--- src/rtl/arith_pkg.sv ---
// Shared arithmetic definitions: default operand width and the multiplier FSM state type.
package arith_pkg;

  localparam int MULT_W = 8;

  typedef enum logic [1:0] {
    IDLE = 2'd0,
    RUN  = 2'd1,
    DONE = 2'd2
  } mult_state_t;

endpackage

--- src/rtl/rca8.sv ---
// Combinational WIDTH-bit ripple-carry adder; one full-adder cell per bit.
module rca8 #(
  parameter int WIDTH = 8
) (
  input  logic [WIDTH-1:0] a,
  input  logic [WIDTH-1:0] b,
  input  logic             cin,
  output logic [WIDTH-1:0] sum,
  output logic             cout
);

  logic [WIDTH:0] carry;

  assign carry[0] = cin;

  for (genvar i = 0; i < WIDTH; i++) begin : g_bit
    assign sum[i]     = a[i] ^ b[i] ^ carry[i];
    assign carry[i+1] = (a[i] & b[i]) | (carry[i] & (a[i] ^ b[i]));
  end

  assign cout = carry[WIDTH];

endmodule

--- src/rtl/seq_mult8.sv ---
// Sequential unsigned shift-and-add multiplier: one adder pass per cycle,
// WIDTH iterations per product, valid/ready handshake on both sides.
module seq_mult8
  import arith_pkg::*;
#(
  parameter int WIDTH = MULT_W
) (
  input  logic               clk,
  input  logic               rst_n,
  input  logic               in_valid,
  output logic               in_ready,
  input  logic [WIDTH-1:0]   a,
  input  logic [WIDTH-1:0]   b,
  output logic               out_valid,
  input  logic               out_ready,
  output logic [2*WIDTH-1:0] product
);

  localparam int CW = $clog2(WIDTH) + 1;

  mult_state_t        state_q, state_d;
  logic [WIDTH-1:0]   m_q, m_d;
  logic [WIDTH-1:0]   q_q, q_d;
  logic [WIDTH-1:0]   acc_q, acc_d;
  logic [CW-1:0]      cnt_q, cnt_d;
  logic [2*WIDTH-1:0] prod_q, prod_d;

  logic [WIDTH-1:0]   addB;
  logic [WIDTH-1:0]   addSum;
  logic               addCout;

  assign addB = q_q[0] ? m_q : '0;

  rca8 #(.WIDTH(WIDTH)) u_adder (
    .a    (acc_q),
    .b    (addB),
    .cin  (1'b0),
    .sum  (addSum),
    .cout (addCout)
  );

  // The carry-out becomes the accumulator MSB on the shift, so nothing overflows.
  always_comb begin
    state_d = state_q;
    m_d     = m_q;
    q_d     = q_q;
    acc_d   = acc_q;
    cnt_d   = cnt_q;
    prod_d  = prod_q;
    case (state_q)
      IDLE: begin
        if (in_valid) begin
          m_d     = a;
          q_d     = b;
          acc_d   = '0;
          cnt_d   = '0;
          state_d = RUN;
        end
      end
      RUN: begin
        acc_d = {addCout, addSum[WIDTH-1:1]};
        q_d   = {addSum[0], q_q[WIDTH-1:1]};
        cnt_d = cnt_q + CW'(1);
        if (cnt_q == CW'(WIDTH - 1)) begin
          prod_d  = {addCout, addSum, q_q[WIDTH-1:1]};
          state_d = DONE;
        end
      end
      DONE: begin
        if (out_ready) begin
          state_d = IDLE;
        end
      end
      default: state_d = IDLE;
    endcase
  end

  always_ff @(posedge clk or negedge rst_n) begin
    if (!rst_n) begin
      state_q <= IDLE;
      m_q     <= '0;
      q_q     <= '0;
      acc_q   <= '0;
      cnt_q   <= '0;
      prod_q  <= '0;
    end else begin
      state_q <= state_d;
      m_q     <= m_d;
      q_q     <= q_d;
      acc_q   <= acc_d;
      cnt_q   <= cnt_d;
      prod_q  <= prod_d;
    end
  end

  assign in_ready  = (state_q == IDLE);
  assign out_valid = (state_q == DONE);
  assign product   = prod_q;

endmodule
--- config.mk ---
export PLATFORM = asap7
export DESIGN_NAME = seq_mult8
export DESIGN_NICKNAME = d
export VERILOG_FILES = /design/src/rtl/arith_pkg.sv /design/src/rtl/rca8.sv /design/src/rtl/seq_mult8.sv
export SDC_FILE = /design/constraint.sdc
export NUM_CORES = 1
export LEC_CHECK = 0
export ABC_AREA = 1
export BUFFER_PORTS_ARGS = -buffer_cell BUFx3_ASAP7_75t_R
export CORE_ASPECT_RATIO = 0.6
export CORE_MARGIN = 1
export CORE_UTILIZATION = 35
export CORNER = BC
export DETAILED_ROUTE_END_ITERATION = 6
export PLACE_DENSITY = 0.67
export SYNTH_ARGS = -nofsm -noshare
export SYNTH_HDL_FRONTEND = slang
export SYNTH_SLANG_ARGS = --single-unit
--- constraint.sdc ---
# times in ps, capacitances in fF
create_clock -name clk -period 360 [get_ports clk]
set_input_delay 72 -clock clk [delete_from_list [all_inputs] [get_ports clk]]
set_output_delay 72 -clock clk [all_outputs]
set_load 2 [all_outputs]
==> results.cfg, run 1 <==
[clock_network]
cts_hold_buf = 0
clk-insertion-delay-late_ps = 43
cts-root-buf = BUFx4
cts_buffer_depth = 2
cts-htree-levels = 2
postCtsSetupBuffers = 0
postCtsResizedCells = 0
clock-sinks = 46
cts_tree = built
cts.clk_slew.worst_paths_ps = 18
numCtsBuffers = 5

[drt]
drt_wl_total_um = 662
remaining_drc_errors = 0
via_count = 2296
drt_iter0_drc = 73
viasPerCell = 5.96
antenna_left = 0
first_pass_iters = 3
wl_per_cell_um = 1.72

[worst_setup_path]
path_buf_inv = 5
cpMostUsedCell = FAx1
slowest_delay_ps = 50
path_class = flop to flop
critPathSlowestCell = DFFASRHQNx1
arrival_ps = 372
worstPathRequired_ps = 390
setup.worst_path.start_class = flop
crit_path_end_kind = flop
cpLargestDelayFamily = adder cells
crit_fanout = 3
cp_cell_sequence = NOR2x1 -> AND2x2 -> FAx1 -> INVx1 -> FAx1 -> INVx1 -> FAx1 -> INVx1 -> FAx1 -> INVx1 -> FAx1 -> INVx1 -> FAx1 -> FAx1 -> NOR3x1 -> NOR2x2

[synth]
synth_top_area_frac = 0.455
synthArstFlopShare = 1.00
synth_fa_ha_area_frac = 0.0373
synth_xor_area_frac = 0.00837
synth-compound-area-share = 0.189
syn-cell-area_um2 = 38.3
ys_top_cells_by_count = DFFASRHQNx1 (46), INVx1 (45), AOI21x1 (24)
ys_seq_elements = 46
synth_top_flop_cell = DFFASRHQNx1
netlist_instances = 248
seq_area_frac_synth = 0.455
synth_most_common_cell = DFFASRHQNx1
yosys-top-cells-area = DFFASRHQNx1 (45%), AOI21x1 (7.3%), NOR3x1 (6.3%)
synth_top_area_cell = DFFASRHQNx1
synth_comb_area_leader = simple AND/OR/NAND/NOR gates
yosysWarnings = 1
ys_types = 29
syn_avg_cell_area_um2 = 0.155
synthSimpleGateAreaFrac = 0.208

[power_and_ir_drop]
fin_total_pwr_w = 0.00123
leakagePower_nw = 19.5
ir_worst_vdd_uv = 5200
powerDensity_nw_per_um2 = 27700

[place]
globalplace.congestion = 0.528
portBuffers = 37
placed_cell_area_um2 = 43.7
hpwl_um = 498

[finish]
final_util = 0.422
design_area_um2 = 44.5
fillers = 536
drive_gt1_frac = 0.260
diodes = 0
areaGrowthSynthToFinish_pct = 16.0
nets = 354
ff_latch_area_um2 = 17.4
multiInputGateArea_um2 = 17.0

[timing]
rsz0062_at_grt = yes
fin_crit_sh = 0.951
drv_slew = 0
fin_crit_ps = 342
slew_headroom = 0.609
worst_pin_slew_ps = 125
setup_viol = 0
fmax_ghz = 2.92
skew_ps = 2.39
finalHoldViolations = 0

[worst_hold_path]
hp-class = primary input to flop

[floorplan]
die_w_um = 15.5
io-pin-count = 38
placement_rows = 29
die_h_um = 10.1
start_util = 0.364
dieArea_um2 = 157
core_um2 = 105

[global_routing]
grt_usage = 0.0560
grt_max_degree = 47
grt_first_pass_wirelength_um = 1100
grt_pass1_vias = 2117
grt.overflow.total = 0

[flow_run]
drv_cap = 0

[outcome]
status = finished, final reports clean
-- final timing paths --
| path | start | end | slack, ps | depth (start not counted) |
|---|---|---|---|---|
| min in group asynchronous | rst_n | q_q[1] | 39 | 1 |
| worst min register to register | cnt_q[2] | cnt_q[2] | 44 | 1 |
| worst min-delay path | out_ready | state_q[1] | 31 | 2 |
| worst max-delay path | q_q[0] | product[14] | 18 | 16 |
| worst max register to register | q_q[0] | product[14] | 18 | 16 |
| max in group asynchronous | rst_n | product[11] | 289 | 1 |
-- power breakdown --
group	switching, W	total (W)	internal [W]
Sequential	0.0000567	0.000399	0.000342
Clock	0.0000588	0.0000994	0.0000406
Combinational	0.000439	0.000733	0.000294
Total	0.000555	0.00123	0.000676
-- state kept, by name, summed over array words and instances (netlist names) --
register	count
product	16
acc_q	8
m_q	8
q_q	8
cnt_q	4
state_q	2
-- layout make-up --
class	count	share of cell area
multi-input cells	140	0.382
clock buffers	7	0.0148
repair buffers	39	0.0767
flip-flops and latches	46	0.392
inverters	49	0.0511
tie cells	46	0.0452
well taps	58	0.0380
-- layout by cell type, fill, tap and decap left out --
cell type | synthesis | layout
OR2x2 | 1 | 1
NAND2x2 | 2 | 2
AND2x4 | 1 | 1
BUFx3 | 1 | 39
NAND3x2 | 1 | 1
INVx1 | 45 | 45
INVx5 | 1 | 1
NOR2x2 | 11 | 11
NOR2x1 | 16 | 16
XOR2x2 | 1 | 1
OAI21x1 | 15 | 15
OA21x2 | 8 | 8
DFFASRHQNx1 | 46 | 46
OAI22x1 | 1 | 1
XNOR2x2 | 1 | 1
INVx2 | 1 | 1
AO22x1 | 8 | 8
AOI21x1 | 24 | 24
FAx1 | 7 | 7
AO21x1 | 8 | 8
BUFx2 | 4 | 2
INVx3 | 2 | 2
NAND2x1 | 11 | 11
TIEHIx1 | 1 | 46
BUFx4 | 0 | 5
NOR3x1 | 15 | 15
AND2x2 | 9 | 9
-- logic make-up (layout without fill, tap and decap cells) --
family / after synthesis / in the layout
xor gates and xnor gates: 2 / 2
other: 1 / 46
DFF: 46 / 46
AOI/OAI and AO/OA: 64 / 64
buffers and inverters: 61 / 95
and+or+nand+nor: 67 / 67
adders and majority gates: 7 / 7
-- layer usage --
metal	track usage	vias to the layer above	wire, um
M7	0	-	0
M6	0	0	0
M5	0.0145	0	18
M4	0.0254	19	66
M3	0.0833	112	252
M2	0.154	1299	324
M1	-	866	-
-- stage by stage --
stage	hold slack, ps	std cells	worst slack, ps	TNS [ps]
finish	31.1	385	17.6	0
global route	29.0	385	-0.793	-0.793
CTS	30.5	384	10.2	0
detailed placement	44.3	377	13.8	0
global placement	44.2	377	20.1	0
floorplan	42.8	293	12.7	0
No activity file was read; power rests on OpenSTA's default activity.
==> inputs of run 2 (changes only) <==
- BUFFER_PORTS_ARGS: -buffer_cell BUFx3_ASAP7_75t_R -> unset
- DONT_BUFFER_PORTS: unset -> 1
- PLACE_DENSITY: 0.67 -> 0.63
- REMOVE_ABC_BUFFERS: unset -> 1
- TNS_END_PERCENT: unset -> 30
==> results.cfg, run 2 (same netlist as run 1, synthesis figures left out) <==
[outcome]
status = finished, final reports clean

[global_routing]
grt_pass1_vias = 2050
grt_first_pass_wirelength_um = 1080
grt_usage = 0.0559
grt_max_degree = 47
grt.overflow.total = 0

[floorplan]
die_h_um = 10.1
core_um2 = 105
start_util = 0.364
dieArea_um2 = 157
placement_rows = 29
io-pin-count = 38
die_w_um = 15.5

[timing]
fmax_ghz = 2.92
skew_ps = 2.85
fin_crit_sh = 0.952
finalHoldViolations = 0
fin_crit_ps = 343
setup_viol = 0
worst_pin_slew_ps = 109
slew_headroom = 0.659
drv_slew = 0
timing.hold.ws_ps = 8.87

[worst_setup_path]
crit_path_end_kind = flop
worstPathRequired_ps = 390
path_class = flop to flop
r2r_end = product[14]
r2r_slack_ps = 17
crit_fanout = 3
setup.worst_path.start_class = flop
arrival_ps = 373
r2r_start = q_q[0]
worstRegToRegCells = 17

[power_and_ir_drop]
fin_total_pwr_w = 0.00120
powerDensity_nw_per_um2 = 28800
ir_worst_vdd_uv = 5100
leakagePower_nw = 17.4

[drt]
remaining_drc_errors = 0
drt_wl_total_um = 659
antenna_left = 0
via_count = 2161
viasPerCell = 6.19
first_pass_iters = 2
drt_iter0_drc = 45
wl_per_cell_um = 1.89

[clock_network]
clock-sinks = 46
cts.clk_slew.worst_paths_ps = 19
clk-insertion-delay-late_ps = 43
numCtsBuffers = 5
cts-htree-levels = 2
cts-root-buf = BUFx4
postCtsResizedCells = 0
cts_buffer_depth = 2
cts_hold_buf = 0
cts_tree = built

[place]
hpwl_um = 473
portBuffers = 0
globalplace.congestion = 0.512
dp_cells = 340
placed_cell_area_um2 = 40.5

[flow_run]
drv_cap = 0

[finish]
largest_reg_flops = 16
instances_no_fill = 349
diodes = 0
areaGrowthSynthToFinish_pct = 8.40
final_cell_mix = DFFASRHQNx1 (46), TIEHIx1 (46), INVx1 (45), AOI21x1 (24), NOR2x1 (16)
nets = 317
design_area_um2 = 41.6
drive_gt1_frac = 0.168

[worst_hold_path]
hp-class = primary input to async pin
run 2: changes by cell type in the layout (fill, tap and decap cells not counted), sizes merged:
cell and delta:
BUF -36
run 2: worst max-delay path by stage:
stage | to | slack (ps) | start
floorplan | product[14] | 1 | q_q[0]
global placement | product[14] | 18 | q_q[0]
detailed placement | product[14] | 15 | q_q[0]
CTS | product[14] | 11 | q_q[0]
global route | product[14] | -0.8 | q_q[0]
finish | product[14] | 17 | q_q[0]
run 2: cell type report:
| type | instances | area [um2] |
|---|---|---|
| inverter | 49 | 2.27 |
| timing repair buffer | 2 | 0.175 |
| sequential | 46 | 17.4 |
| tie | 46 | 2.01 |
| fill | 524 | 63.7 |
| clock buffer | 8 | 0.991 |
| multi-input combinational | 140 | 17.0 |
| tap | 58 | 1.69 |
run 2: stage by stage:
step / worst slack, ps / utilization / TNS (ps)
after CTS: 10.7 / 0.394 / 0
after global routing: -0.820 / 0.395 / -0.820
final: 17.2 / 0.395 / 0
after global placement: 18.1 / 0.385 / 0
after floorplan: 1.24 / - / 0
after detailed placement: 14.5 / 0.385 / 0
run 2: metal layers:
layer / track usage / wire length [um]
M7: 0 / 0
M6: 0 / 0
M5: 0.0159 / 26
M4: 0.0341 / 81
M3: 0.0924 / 269
M2: 0.134 / 280
run 2: timing repair:
item	in CTS	in global routing
endpoints found under the hold margin	0	0
setup buffers	0	1
endpoints found under the setup margin	0	1
run 2: power breakdown:
group	internal (W)	total, W	switching (W)
Clock	0.0000681	0.000130	0.0000619
Sequential	0.000342	0.000399	0.0000569
Combinational	0.000251	0.000667	0.000415
Total	0.000661	0.00120	0.000534
run 2: critical path, stage by stage, from the launching register on:
cell,delay (ps)
DFFASRHQNx1,50
NOR2x1,15
AND2x2,19
FAx1,14
INVx1,12
FAx1,16
INVx1,12
FAx1,17
INVx1,12
FAx1,17
INVx1,12
FAx1,17
INVx1,12
FAx1,22
FAx1,41
BUFx3,18
NOR3x1,13
NOR2x2,9
==> inputs of run 3 (changes only) <==
- CTS_CLUSTER_DIAMETER: unset -> 40
- PLACE_DENSITY: 0.63 -> 0.61
- SYNTH_HIERARCHICAL: unset -> 1
- SYNTH_MINIMUM_KEEP_SIZE: unset -> 0
- clock period: 360 -> 400 ps (I/O delays scaled with it)
==> results.cfg, run 3 <==
[outcome]
status = finished, final reports clean

[timing]
fin_crit_sh = 0.916
drv_slew = 0
slew_headroom = 0.497
fmax_ghz = 2.73
worst_pin_slew_ps = 161
tns_ps = 0
rsz0062_at_grt = no
fin_crit_ps = 367
setup_viol = 0
skew_ps = 2.36
finalHoldViolations = 0

[synth]
yosys-top-cells-area = DFFASRHQNx1 (44%), NAND2x1 (8.3%), OAI21x1 (8.0%)
synth_top_area_cell = DFFASRHQNx1
synth_top_flop_cell = DFFASRHQNx1
synth_comb_area_leader = simple AND/OR/NAND/NOR gates
ys_seq_elements = 46
synth-compound-area-share = 0.150
syn-cell-area_um2 = 39.2
synthArstFlopShare = 1.00
ys_top_cells_by_count = DFFASRHQNx1 (46), NAND2x1 (37), INVx1 (35)
seq_area_frac_synth = 0.445
synth_xor_area_frac = 0.00409
yosysWarnings = 33
synthSimpleGateAreaFrac = 0.239
ys_types = 24
synth_top_area_frac = 0.445
synth_most_common_cell = DFFASRHQNx1
syn_avg_cell_area_um2 = 0.148
synth_fa_ha_area_frac = 0.0417
netlist_instances = 265

[clock_network]
cts.clk_slew.worst_paths_ps = 19
clk-insertion-delay-late_ps = 43
postCtsSetupBuffers = 0
cts-root-buf = BUFx4
postCtsResizedCells = 0
cts-htree-levels = 2
cts_buffer_depth = 2
cts_hold_buf = 0
numCtsBuffers = 5
clock-sinks = 46
cts_tree = built

[finish]
largest_reg_flops = 16
drive_gt1_frac = 0.154
nets = 334
final_cell_mix = DFFASRHQNx1 (46), TIEHIx1 (46), NAND2x1 (37), INVx1 (35), OAI21x1 (27)
areaGrowthSynthToFinish_pct = 7.29
design_area_um2 = 42.1
diodes = 0

[floorplan]
start_util = 0.356
io-pin-count = 38
placement_rows = 30
core_um2 = 110
dieArea_um2 = 160
die_w_um = 15.7
die_h_um = 10.2

[power_and_ir_drop]
p_int_w = 0.000533
p_sw_w = 0.000468
power_frac_seq = 0.348
powerDensity_nw_per_um2 = 23800
clock_power_share = 0.095
netSwitchingFraction = 0.467
leakagePower_nw = 18.5
ir_worst_vdd_uv = 4630
power_frac_comb = 0.558

[global_routing]
grt.overflow.total = 0
grt_first_pass_wirelength_um = 1020
grt_pass1_vias = 2085
grt_usage = 0.0516
grt_max_degree = 47

[drt]
drt_wl_total_um = 640
drt_iter0_drc = 29
remaining_drc_errors = 0
via_count = 2189
wl_per_cell_um = 1.75
first_pass_iters = 4
antenna_left = 0
viasPerCell = 6.00

[worst_setup_path]
r2r_slack_ps = 33
worstPathRequired_ps = 430
crit_path_end_kind = flop
setup.worst_path.start_class = flop
crit_fanout = 2
r2r_start = m_q[0]
path_class = flop to flop
arrival_ps = 396
worstRegToRegCells = 19
r2r_end = product[14]

[place]
hpwl_um = 452
globalplace.congestion = 0.506
placed_cell_area_um2 = 41.4
portBuffers = 0

[worst_hold_path]
hp-class = primary input to async pin

[flow_run]
drv_cap = 0
## run 3: changes by cell type after synthesis, sizes merged, moves of 5 or more
cell,delta
NOR3,-15
AOI21,-13
NAND2,+26
NAND3,+15
OAI21,+12
AO21,-6
OA21,-8
INV,+5
## run 3: cell type report
class	count	area, um2
sequential	46	17.4
tap	60	1.75
clock buffer	6	0.685
inverter	54	2.89
multi-input combinational	150	17.1
timing repair buffer	2	0.175
tie	47	2.06
fill	542	68.2
## run 3: power groups by stage
stage           Clock, W  Sequential, W  Combinational, W
6_report       0.0000946       0.000348          0.000558
5_1_grt         0.000103       0.000354          0.000590
4_1_cts        0.0000973       0.000349          0.000566
3_5_place_dp           0       0.000354          0.000565
3_3_place_gp           0       0.000353          0.000561
2_1_floorplan          0       0.000353          0.000510
## run 3: metrics by stage
stage,setup WS [ps],hold slack [ps],instances,total power (W),utilization
2_1_floorplan,13.0,37.3,297,0.000863,-
3_3_place_gp,37.5,38.3,359,0.000914,0.375
3_5_place_dp,34.3,38.6,359,0.000919,0.375
4_1_cts,29.3,16.6,365,0.00101,0.382
5_1_grt,19.1,15.0,365,0.00105,0.382
6_report,33.4,17.9,365,0.00100,0.382
## run 3: cells by family (layout without fill, tap and decap cells)
| logic type | count (synthesis) | after routing |
|---|---|---|
| buf+inv | 67 | 62 |
| other cells | 2 | 47 |
| xor+xnor | 1 | 1 |
| simple gates | 92 | 92 |
| flops | 46 | 46 |
| fa+ha+maj | 8 | 8 |
| compound gates | 49 | 49 |
## run 3: worst max-delay path: stages, from the launching register on
cell,delay [ps]
DFFASRHQNx1,48
NOR2x1,15
FAx1,26
INVx3,8
FAx1,22
INVx3,8
FAx1,22
INVx3,8
FAx1,22
INVx3,8
FAx1,22
INVx3,8
FAx1,22
INVx3,8
FAx1,22
INVx3,8
FAx1,44
INVx3,11
NAND3x1,9
NAND2x1,10
## run 3: worst max path at each step
stage | start | to | depth (start not counted)
finish | m_q[0] | product[14] | 19
CTS | m_q[0] | product[14] | 19
detailed placement | m_q[0] | product[14] | 19
global placement | m_q[0] | product[14] | 19
floorplan | q_q[0] | product[14] | 19
global route | m_q[0] | product[14] | 19
## run 3: per-layer routing
metal  GRT usage  wire (um)  vias up
M6             0          0        0
M3        0.0855        268      104
M4        0.0265         62       28
M2         0.126        284     1240
M1             -          -      817
M5        0.0174         25        0
M7             0          0        -
